==> src/rtl/scan_pkg.sv <==
// scan_pkg: shared state type, slot constants and helpers for the scan sequencer.
package scan_pkg;
  typedef enum logic [1:0] {IDLE, BLANK, ON} state_t;
  localparam int NUM_SLOTS = 4;
  localparam int SEL_W = 2;
  function automatic logic [2:0] popcount4(input logic [3:0] m);
    return 3'(m[0]) + 3'(m[1]) + 3'(m[2]) + 3'(m[3]);
  endfunction
endpackage

==> src/rtl/scan_next_sel.sv <==
// scan_next_sel: circular search for the next enabled slot after cur_sel, with wrap and empty-mask flags.
module scan_next_sel
  import scan_pkg::*;
(
  input  logic [SEL_W-1:0]     cur_sel,
  input  logic [NUM_SLOTS-1:0] digit_mask,
  output logic [SEL_W-1:0]     next_sel,
  output logic                 wrap,
  output logic                 none
);
  // Descending scan so the nearest set bit after cur_sel wins; k=NUM_SLOTS lands on cur_sel itself.
  always_comb begin
    next_sel = cur_sel;
    for (int k = NUM_SLOTS; k >= 1; k--)
      if (digit_mask[cur_sel + SEL_W'(k)]) next_sel = cur_sel + SEL_W'(k);
  end
  assign none = ~|digit_mask;
  assign wrap = ~none & (next_sel <= cur_sel);
endmodule

==> src/rtl/scan_sequencer.sv <==
// scan_sequencer: time-multiplexed 4-slot select/enable driver with blanking, slot masking and frame pulse.
// Optional SCAN_BRIGHTNESS_EN adds a 4-bit brightness input that trims the enabled portion of each ON phase.
module scan_sequencer
  import scan_pkg::*;
#(
  parameter int PRESCALE     = 1000,
  parameter int BLANK_CYCLES = 4,
  parameter int CNT_W        = 16
) (
  input  logic                 clk,
  input  logic                 rst_n,
  input  logic                 start,
  input  logic                 stop,
  input  logic [NUM_SLOTS-1:0] digit_mask,
`ifdef SCAN_BRIGHTNESS_EN
  input  logic [3:0]           brightness,
`endif
  output logic [SEL_W-1:0]     sel,
  output logic                 en,
  output logic                 busy,
  output logic                 frame_done
);
  localparam logic [CNT_W-1:0] P_LAST = CNT_W'(PRESCALE - 1);
  localparam logic [CNT_W-1:0] B_LAST = CNT_W'(BLANK_CYCLES - 1);
  state_t           state;
  logic [CNT_W-1:0] cnt, cnt_nx;
  logic [SEL_W-1:0] cur_sel, nsel;
  logic             wrap, none, en_first, en_next, go, boundary;
  // In IDLE, searching from the top slot yields the lowest set bit.
  assign cur_sel  = state == IDLE ? SEL_W'(NUM_SLOTS - 1) : sel;
  assign cnt_nx   = cnt + CNT_W'(1);
  assign go       = state == IDLE && start && !none;
  assign boundary = state == ON && cnt == P_LAST;
  scan_next_sel u_next (
    .cur_sel   (cur_sel),
    .digit_mask(digit_mask),
    .next_sel  (nsel),
    .wrap      (wrap),
    .none      (none)
  );
`ifdef SCAN_BRIGHTNESS_EN
  logic [CNT_W+3:0] prod;
  logic [CNT_W-1:0] thr;
  assign prod = ((CNT_W+4)'(brightness) + (CNT_W+4)'(1)) * (CNT_W+4)'(PRESCALE);
  always_ff @(posedge clk or negedge rst_n)
    if (!rst_n) thr <= '0;
    else if (go || boundary) thr <= CNT_W'(prod >> 4);
  assign en_first = thr != '0;
  assign en_next  = cnt_nx < thr;
`else
  assign en_first = 1'b1;
  assign en_next  = 1'b1;
`endif
  always_ff @(posedge clk or negedge rst_n) begin
    if (!rst_n) begin
      state      <= IDLE;
      cnt        <= '0;
      sel        <= '0;
      en         <= 1'b0;
      busy       <= 1'b0;
      frame_done <= 1'b0;
    end else begin
      frame_done <= 1'b0;
      case (state)
        IDLE: if (go) begin
          state <= BLANK;
          sel   <= nsel;
          cnt   <= '0;
          busy  <= 1'b1;
        end
        BLANK: if (cnt == B_LAST) begin
          state <= ON;
          cnt   <= '0;
          en    <= en_first;
        end else cnt <= cnt_nx;
        ON: if (boundary) begin
          cnt        <= '0;
          en         <= 1'b0;
          frame_done <= wrap;
          if (stop || none) begin
            state <= IDLE;
            busy  <= 1'b0;
          end else begin
            state <= BLANK;
            sel   <= nsel;
          end
        end else begin
          cnt <= cnt_nx;
          en  <= en_next;
        end
        default: state <= IDLE;
      endcase
    end
  end
endmodule
==> config.mk <==
export PLATFORM = asap7
export DESIGN_NAME = scan_sequencer
export DESIGN_NICKNAME = d
export VERILOG_FILES = /design/src/rtl/scan_pkg.sv /design/src/rtl/scan_next_sel.sv /design/src/rtl/scan_sequencer.sv
export SDC_FILE = /design/constraint.sdc
export NUM_CORES = 1
export LEC_CHECK = 0
export BUFFER_PORTS_ARGS = -buffer_cell BUFx2_ASAP7_75t_R
export CORE_ASPECT_RATIO = 1.75
export CORE_MARGIN = 0.5
export CORE_UTILIZATION = 45
export CORNER = BC
export CTS_CLUSTER_SIZE = 28
export DETAILED_ROUTE_END_ITERATION = 6
export GPL_ROUTABILITY_DRIVEN = 1
export MAX_ROUTING_LAYER = M5
export PLACE_DENSITY = 0.65
export SLEW_MARGIN = 40
export SYNTH_ARGS = -nofsm -noshare
export SYNTH_HDL_FRONTEND = slang
export SYNTH_SLANG_ARGS = --single-unit
==> constraint.sdc <==
# times in ps, capacitances in fF
create_clock -name clk -period 290 [get_ports clk]
set_input_delay 29 -clock clk [delete_from_list [all_inputs] [get_ports clk]]
set_output_delay 29 -clock clk [all_outputs]
set_load 2 [all_outputs]
==> results of run 1 <==
==> cell usage after synthesis, types with 2 or more instances <==
cell type    count
DFFASRHQNx1     23
INVx1           16
NAND2x1         16
AND2x2          12
AND3x1          10
AO21x1           8
NOR2x1           8
OR3x1            8
OR2x2            7
AND4x1           6
AOI21x1          6
OAI21x1          6
OR4x1            5
XOR2x2           4
AOI22x1          3
BUFx2            3
OR5x1            3
XNOR2x2          3
OA21x2           2
==> report_power, final <==
part | switching, uW | internal [uW] | leakage (uW)
Clock | 37.9 | 37.6 | 0.000359
Sequential | 36.5 | 122 | 0.00243
Combinational | 214 | 173 | 0.00976
==> layout make-up <==
type	instances	area share, %
inverters	16	2.682
well taps	68	7.598
clock buffers	4	1.732
repair buffers	16	4.637
tie cells	23	3.855
multi-input cells	116	46.09
flip-flops and latches	23	33.41
==> how the worst max path moves through the flow <==
stage,start,end,slack (ps),cells after the start
after floorplan,cnt[0],cnt[15],34,7
after global placement,cnt[0],cnt[15],44,6
after detailed placement,cnt[0],cnt[15],39,6
after CTS,cnt[0],cnt[15],36,6
after global routing,cnt[0],cnt[15],30,6
final,cnt[0],cnt[15],36,6
==> flip-flops by register name, summed over array words and instances (netlist names) <==
name	cells
busy	1
cnt	16
en	1
frame_done	1
sel	2
state	2
==> kinds of logic (layout without fill, tap and decap cells) <==
kind of cell / after synthesis / after routing
simple gates: 77 / 77
compound gates: 31 / 31
flops: 23 / 23
buf+inv: 22 / 36
xor+xnor: 7 / 7
fa+ha+maj: 1 / 1
other cells: 1 / 23
==> per-layer routing <==
metal | vias to the layer above | global-route usage (%)
M7 | - | -
M6 | 0 | -
M5 | 0 | 1.626
M4 | 4 | 1.456
M3 | 59 | 18.01
M2 | 884 | 15.57
M1 | 603 | -
==> worst max-delay path: cells and delay by family, from the launching register on <==
| family | cells | cell delay [ps] |
|---|---|---|
| and+or+nand+nor | 5 | 157 |
| xor gates and xnor gates | 1 | 26 |
| DFF | 1 | 61 |
==> stage by stage <==
step | total power (uW) | area [um^2] | cells
after floorplan | 511.0 | 23.02 | 184
after detailed placement | 545.6 | 25.57 | 261
after CTS | 620.9 | 26.10 | 266
after global routing | 644.8 | 26.10 | 266
final | 621.4 | 26.10 | 266
after global placement | 543.7 | 25.57 | 261
==> what timing repair did <==
action / CTS / global route
hold buffers: 1 / 0
setup buffers: 0 / 0
hold endpoints to repair: 11 / 0
==> impl_metrics.json, run 1 <==
{
  "run_status": "finished, final reports clean",
  "yosysUniqueCellTypes": 32,
  "start_util_pct": 45.88,
  "clock.fmax_mhz": 3929,
  "drt_iter0_markers": 26,
  "grt_max_degree": 24,
  "post_cts_resized": 0,
  "hp-class": "in2async",
  "yosysWarnings": 1,
  "drc": 0,
  "die-area_um2": 64.56,
  "synth.area.top_cells": "DFFASRHQNx1, NAND2x1, AND2x2",
  "yosysTopAreaCell": "DFFASRHQNx1",
  "crit_slowest_cell": "DFFASRHQNx1",
  "drt-m2-wl_um": 128,
  "insertion_delay_ps": 36,
  "async_reset_ff_share_pct": 100.0,
  "grt_pass1_wl_um": 664,
  "core_area_um2": 48.08,
  "synthXorXnorAreaFrac_pct": 5.089,
  "hold_viol": 0,
  "netlist_area_um2": 22.06,
  "drive_gt1_share_pct": 27.27,
  "route.m3.wl_um": 231,
  "worst_slack_ps": 35.51,
  "crit_path_start_kind": "flip-flop",
  "gp_congestion": 0.5719,
  "synth_comb_area_leader": "simple AND/OR/NAND/NOR gates",
  "ys.flop_type": "DFFASRHQNx1",
  "yosys.area_share.simple_pct": 32.19,
  "critPathKind": "reg2reg",
  "syn_inst": 162,
  "r2r-start": "cnt[0]",
  "fillers": 266,
  "cp.arrival_ps": 281,
  "cp-end-kind": "flip-flop",
  "grt.total_usage_pct": 9.933,
  "r2r_end": "cnt[15]",
  "setup_viol": 0,
  "power_density_nw_per_um2": 23810,
  "wl_um": 383,
  "cap_viol_max_count": 0,
  "slew_headroom_pct": 73.42,
  "synth_area_per_cell_um2": 0.1362,
  "fin_crit_sh_pct": 87.75,
  "num_io_pins": 13,
  "cp_max_fo": 5,
  "cts_buffer_depth": 2,
  "routed.top_layer": "M5",
  "rsz0062_at_grt": "false",
  "htree_num_levels": 1,
  "irDropWorstVdd_mv": 10.37,
  "postRouteAntennaNets": 0,
  "nets": 207,
  "tritoncts": "built",
  "finalMaxSlewViolations": 0,
  "rows": 34,
  "gr-total-overflow": 0,
  "io_buffers": 12,
  "fin_crit_ps": 254.5,
  "crit_top_cell": "OR5x1",
  "ys_ff_latch": 23,
  "multiInputGateArea_um2": 12.03,
  "path_cells": "OR4x1, OR5x1, OR5x1, OR3x1, XOR2x2, AND2x4",
  "dieWidth_um": 6.292,
  "place_ws_ps": 38.90,
  "fin_setup_tns_ps": 0,
  "synth-compound-area-share_pct": 16.66,
  "worst_pin_slew_ps": 85.06,
  "synth_top_area_share_pct": 39.52,
  "cellLeakagePower_uw": 0.01256,
  "dp_hpwl_um": 299,
  "cts.sinks": 23,
  "clock_skew_ps": 3.087,
  "synthToLayoutAreaGrowth_pct": 18.31,
  "vias_per_cell": 5.827,
  "die_h_um": 10.26,
  "final_util_pct": 54.28,
  "seqCellArea_um2": 8.719,
  "crit_required_ps": 317,
  "wl_per_cell_um": 1.440,
  "clkTransAtPathRegs_ps": 31,
  "drt_first_pass_iters": 2,
  "reg2regPathDepth": 6,
  "vias": 1550,
  "rrSetupSlack_ps": 36,
  "wl_m4_um": 19,
  "ys_seq_area_share_pct": 39.52,
  "cts_buffers": 3,
  "layout_common_cells": "DFFASRHQNx1, TIEHIx1, INVx1, NAND2x1, BUFx2",
  "grt_pass1_vias": 1509,
  "cts_root_buf": "BUFx2",
  "synthAdderAreaFrac_pct": 0.5948,
  "cpPeakStageDelay_ps": 61,
  "antenna_cells": 0,
  "timing.hold.ws_ps": 9.432
}
(Power assumes the default switching activity.)
==> inputs of run 2 (changes only) <==
--- a/config.mk
+++ b/config.mk
@@ -8,13 +8,14 @@
 export BUFFER_PORTS_ARGS = -buffer_cell BUFx2_ASAP7_75t_R
 export CORE_ASPECT_RATIO = 1.75
 export CORE_MARGIN = 0.5
-export CORE_UTILIZATION = 45
+export CORE_UTILIZATION = 35
 export CORNER = BC
 export CTS_CLUSTER_SIZE = 28
 export DETAILED_ROUTE_END_ITERATION = 6
 export GPL_ROUTABILITY_DRIVEN = 1
 export MAX_ROUTING_LAYER = M5
-export PLACE_DENSITY = 0.65
+export PLACE_DENSITY = 0.53
+export RECOVER_POWER = 100
 export SLEW_MARGIN = 40
 export SYNTH_ARGS = -nofsm -noshare
 export SYNTH_HDL_FRONTEND = slang
==> impl_metrics.json, run 2 (synthesized netlist as in run 1, its figures left out) <==
{
  "run_status": "finished, final reports clean",
  "crit_path_start_kind": "flip-flop",
  "fillers": 358,
  "io_buffers": 12,
  "cts_hold_buf": 1,
  "layout_common_cells": "DFFASRHQNx1, TIEHIx1, BUFx2",
  "clkTransAtPathRegs_ps": 28,
  "core_area_um2": 60.94,
  "grt.total_usage_pct": 8.845,
  "cellLeakagePower_uw": 0.01221,
  "vias": 1526,
  "cts_buffers": 3,
  "use_m3_pct": 16.54,
  "crit_required_ps": 317,
  "hold_viol": 0,
  "dieWidth_um": 7.001,
  "cts_root_buf": "BUFx2",
  "setup_viol": 0,
  "gp_congestion": 0.5024,
  "reg2regPathDepth": 7,
  "top_usage_layer": "M3",
  "antenna_cells": 0,
  "clock_skew_ps": 3.451,
  "grt_max_degree": 24,
  "power_density_nw_per_um2": 22950,
  "insertion_delay_ps": 36,
  "rsz0062_at_grt": "false",
  "use_m2_pct": 12.14,
  "cts.sinks": 23,
  "grt_pass1_vias": 1501,
  "post_cts_resized": 0,
  "vias_per_cell": 5.590,
  "irDropWorstVdd_mv": 3.274,
  "start_util_pct": 36.20,
  "fin_crit_sh_pct": 92.06,
  "grt_pass1_wl_um": 684,
  "cts_setup_buffers": 0,
  "dp_hpwl_um": 329.6,
  "worst_pin_slew_ps": 84.04,
  "place_ws_ps": 26.20,
  "cp.arrival_ps": 293,
  "num_io_pins": 13,
  "postRouteAntennaNets": 0,
  "cp-end-kind": "flip-flop",
  "wl_um": 421,
  "htree_num_levels": 1,
  "worst_slack_ps": 23.03,
  "die_h_um": 11.50,
  "fin_crit_ps": 267.0,
  "tritoncts": "built",
  "slew_headroom_pct": 73.74,
  "wl_per_cell_um": 1.542,
  "finalMaxSlewViolations": 0,
  "drc": 0,
  "clock.fmax_mhz": 3746,
  "top_register": "cnt",
  "synthToLayoutAreaGrowth_pct": 18.11,
  "grt_use_m4_pct": 1.038,
  "nets": 206,
  "reg_top3": "cnt (16), sel (2), state (2)",
  "cts_buffer_depth": 2,
  "largest_reg_flops": 16,
  "drt_iter0_markers": 16,
  "cap_viol_max_count": 0,
  "drt_first_pass_iters": 2,
  "fin_setup_tns_ps": 0,
  "drive_gt1_share_pct": 26.90,
  "cp_max_fo": 8,
  "hp-class": "in2async",
  "gr-total-overflow": 0,
  "rows": 38,
  "die-area_um2": 80.53,
  "critPathKind": "reg2reg"
}
[run 2: changes by cell type in the layout (fill, tap and decap cells not counted), sizes merged]
cell | previous run | this run
BUF | 20 | 19
[run 2: area by class of cell]
cell class,instances,area (um^2),area share (%)
inverters,16,0.6998,2.686
flip-flops and latches,23,8.719,33.46
multi-input cells,116,12.03,46.17
tie cells,23,1.006,3.861
clock buffers,4,0.2916,1.119
repair buffers,15,1.094,4.197
well taps,76,2.216,8.506
[run 2: through the flow]
step / cell area (um^2) / utilization [%] / hold slack, ps / power (uW) / std cells
floorplan: 23.02 / - / 12.10 / 511.0 / 184
global placement: 25.72 / 42.20 / 41.33 / 544.7 / 268
detailed placement: 25.72 / 42.20 / 41.88 / 546.5 / 268
CTS: 26.08 / 42.80 / 10.53 / 602.9 / 273
global route: 26.05 / 42.75 / 10.49 / 621.8 / 273
finish: 26.05 / 42.75 / 11.11 / 597.9 / 273
[run 2: routing by layer]
layer,up-vias,routed length (um)
M4,9,14
M5,0,11
M3,39,257
M1,601,-
M6,0,0
M7,-,0
M2,877,138
[run 2: final timing paths]
path                                from  endpoint  slack [ps]
worst max-delay path            state[0]   cnt[15]          23
worst min-delay path               rst_n    cnt[6]          11
worst max register to register  state[0]   cnt[15]          23
worst min register to register   cnt[14]   cnt[14]          44
max in group asynchronous          rst_n      busy         262
min in group clk                   start  state[0]          23
[run 2: critical path, stage by stage (launching register included)]
cell and delay [ps]:
DFFASRHQNx1 70, NAND2x2 24, AOI21x1 14, OR5x1 37, OR5x1 46, OR3x1 26
XOR2x2 25, AND2x4 13
[run 2: power breakdown]
group          leakage (uW)  internal [uW]  switching [uW]
Combinational       0.00960            169             209
Clock              0.000174           18.5            35.7
Sequential          0.00243            122            43.0
Total                0.0122            310             288
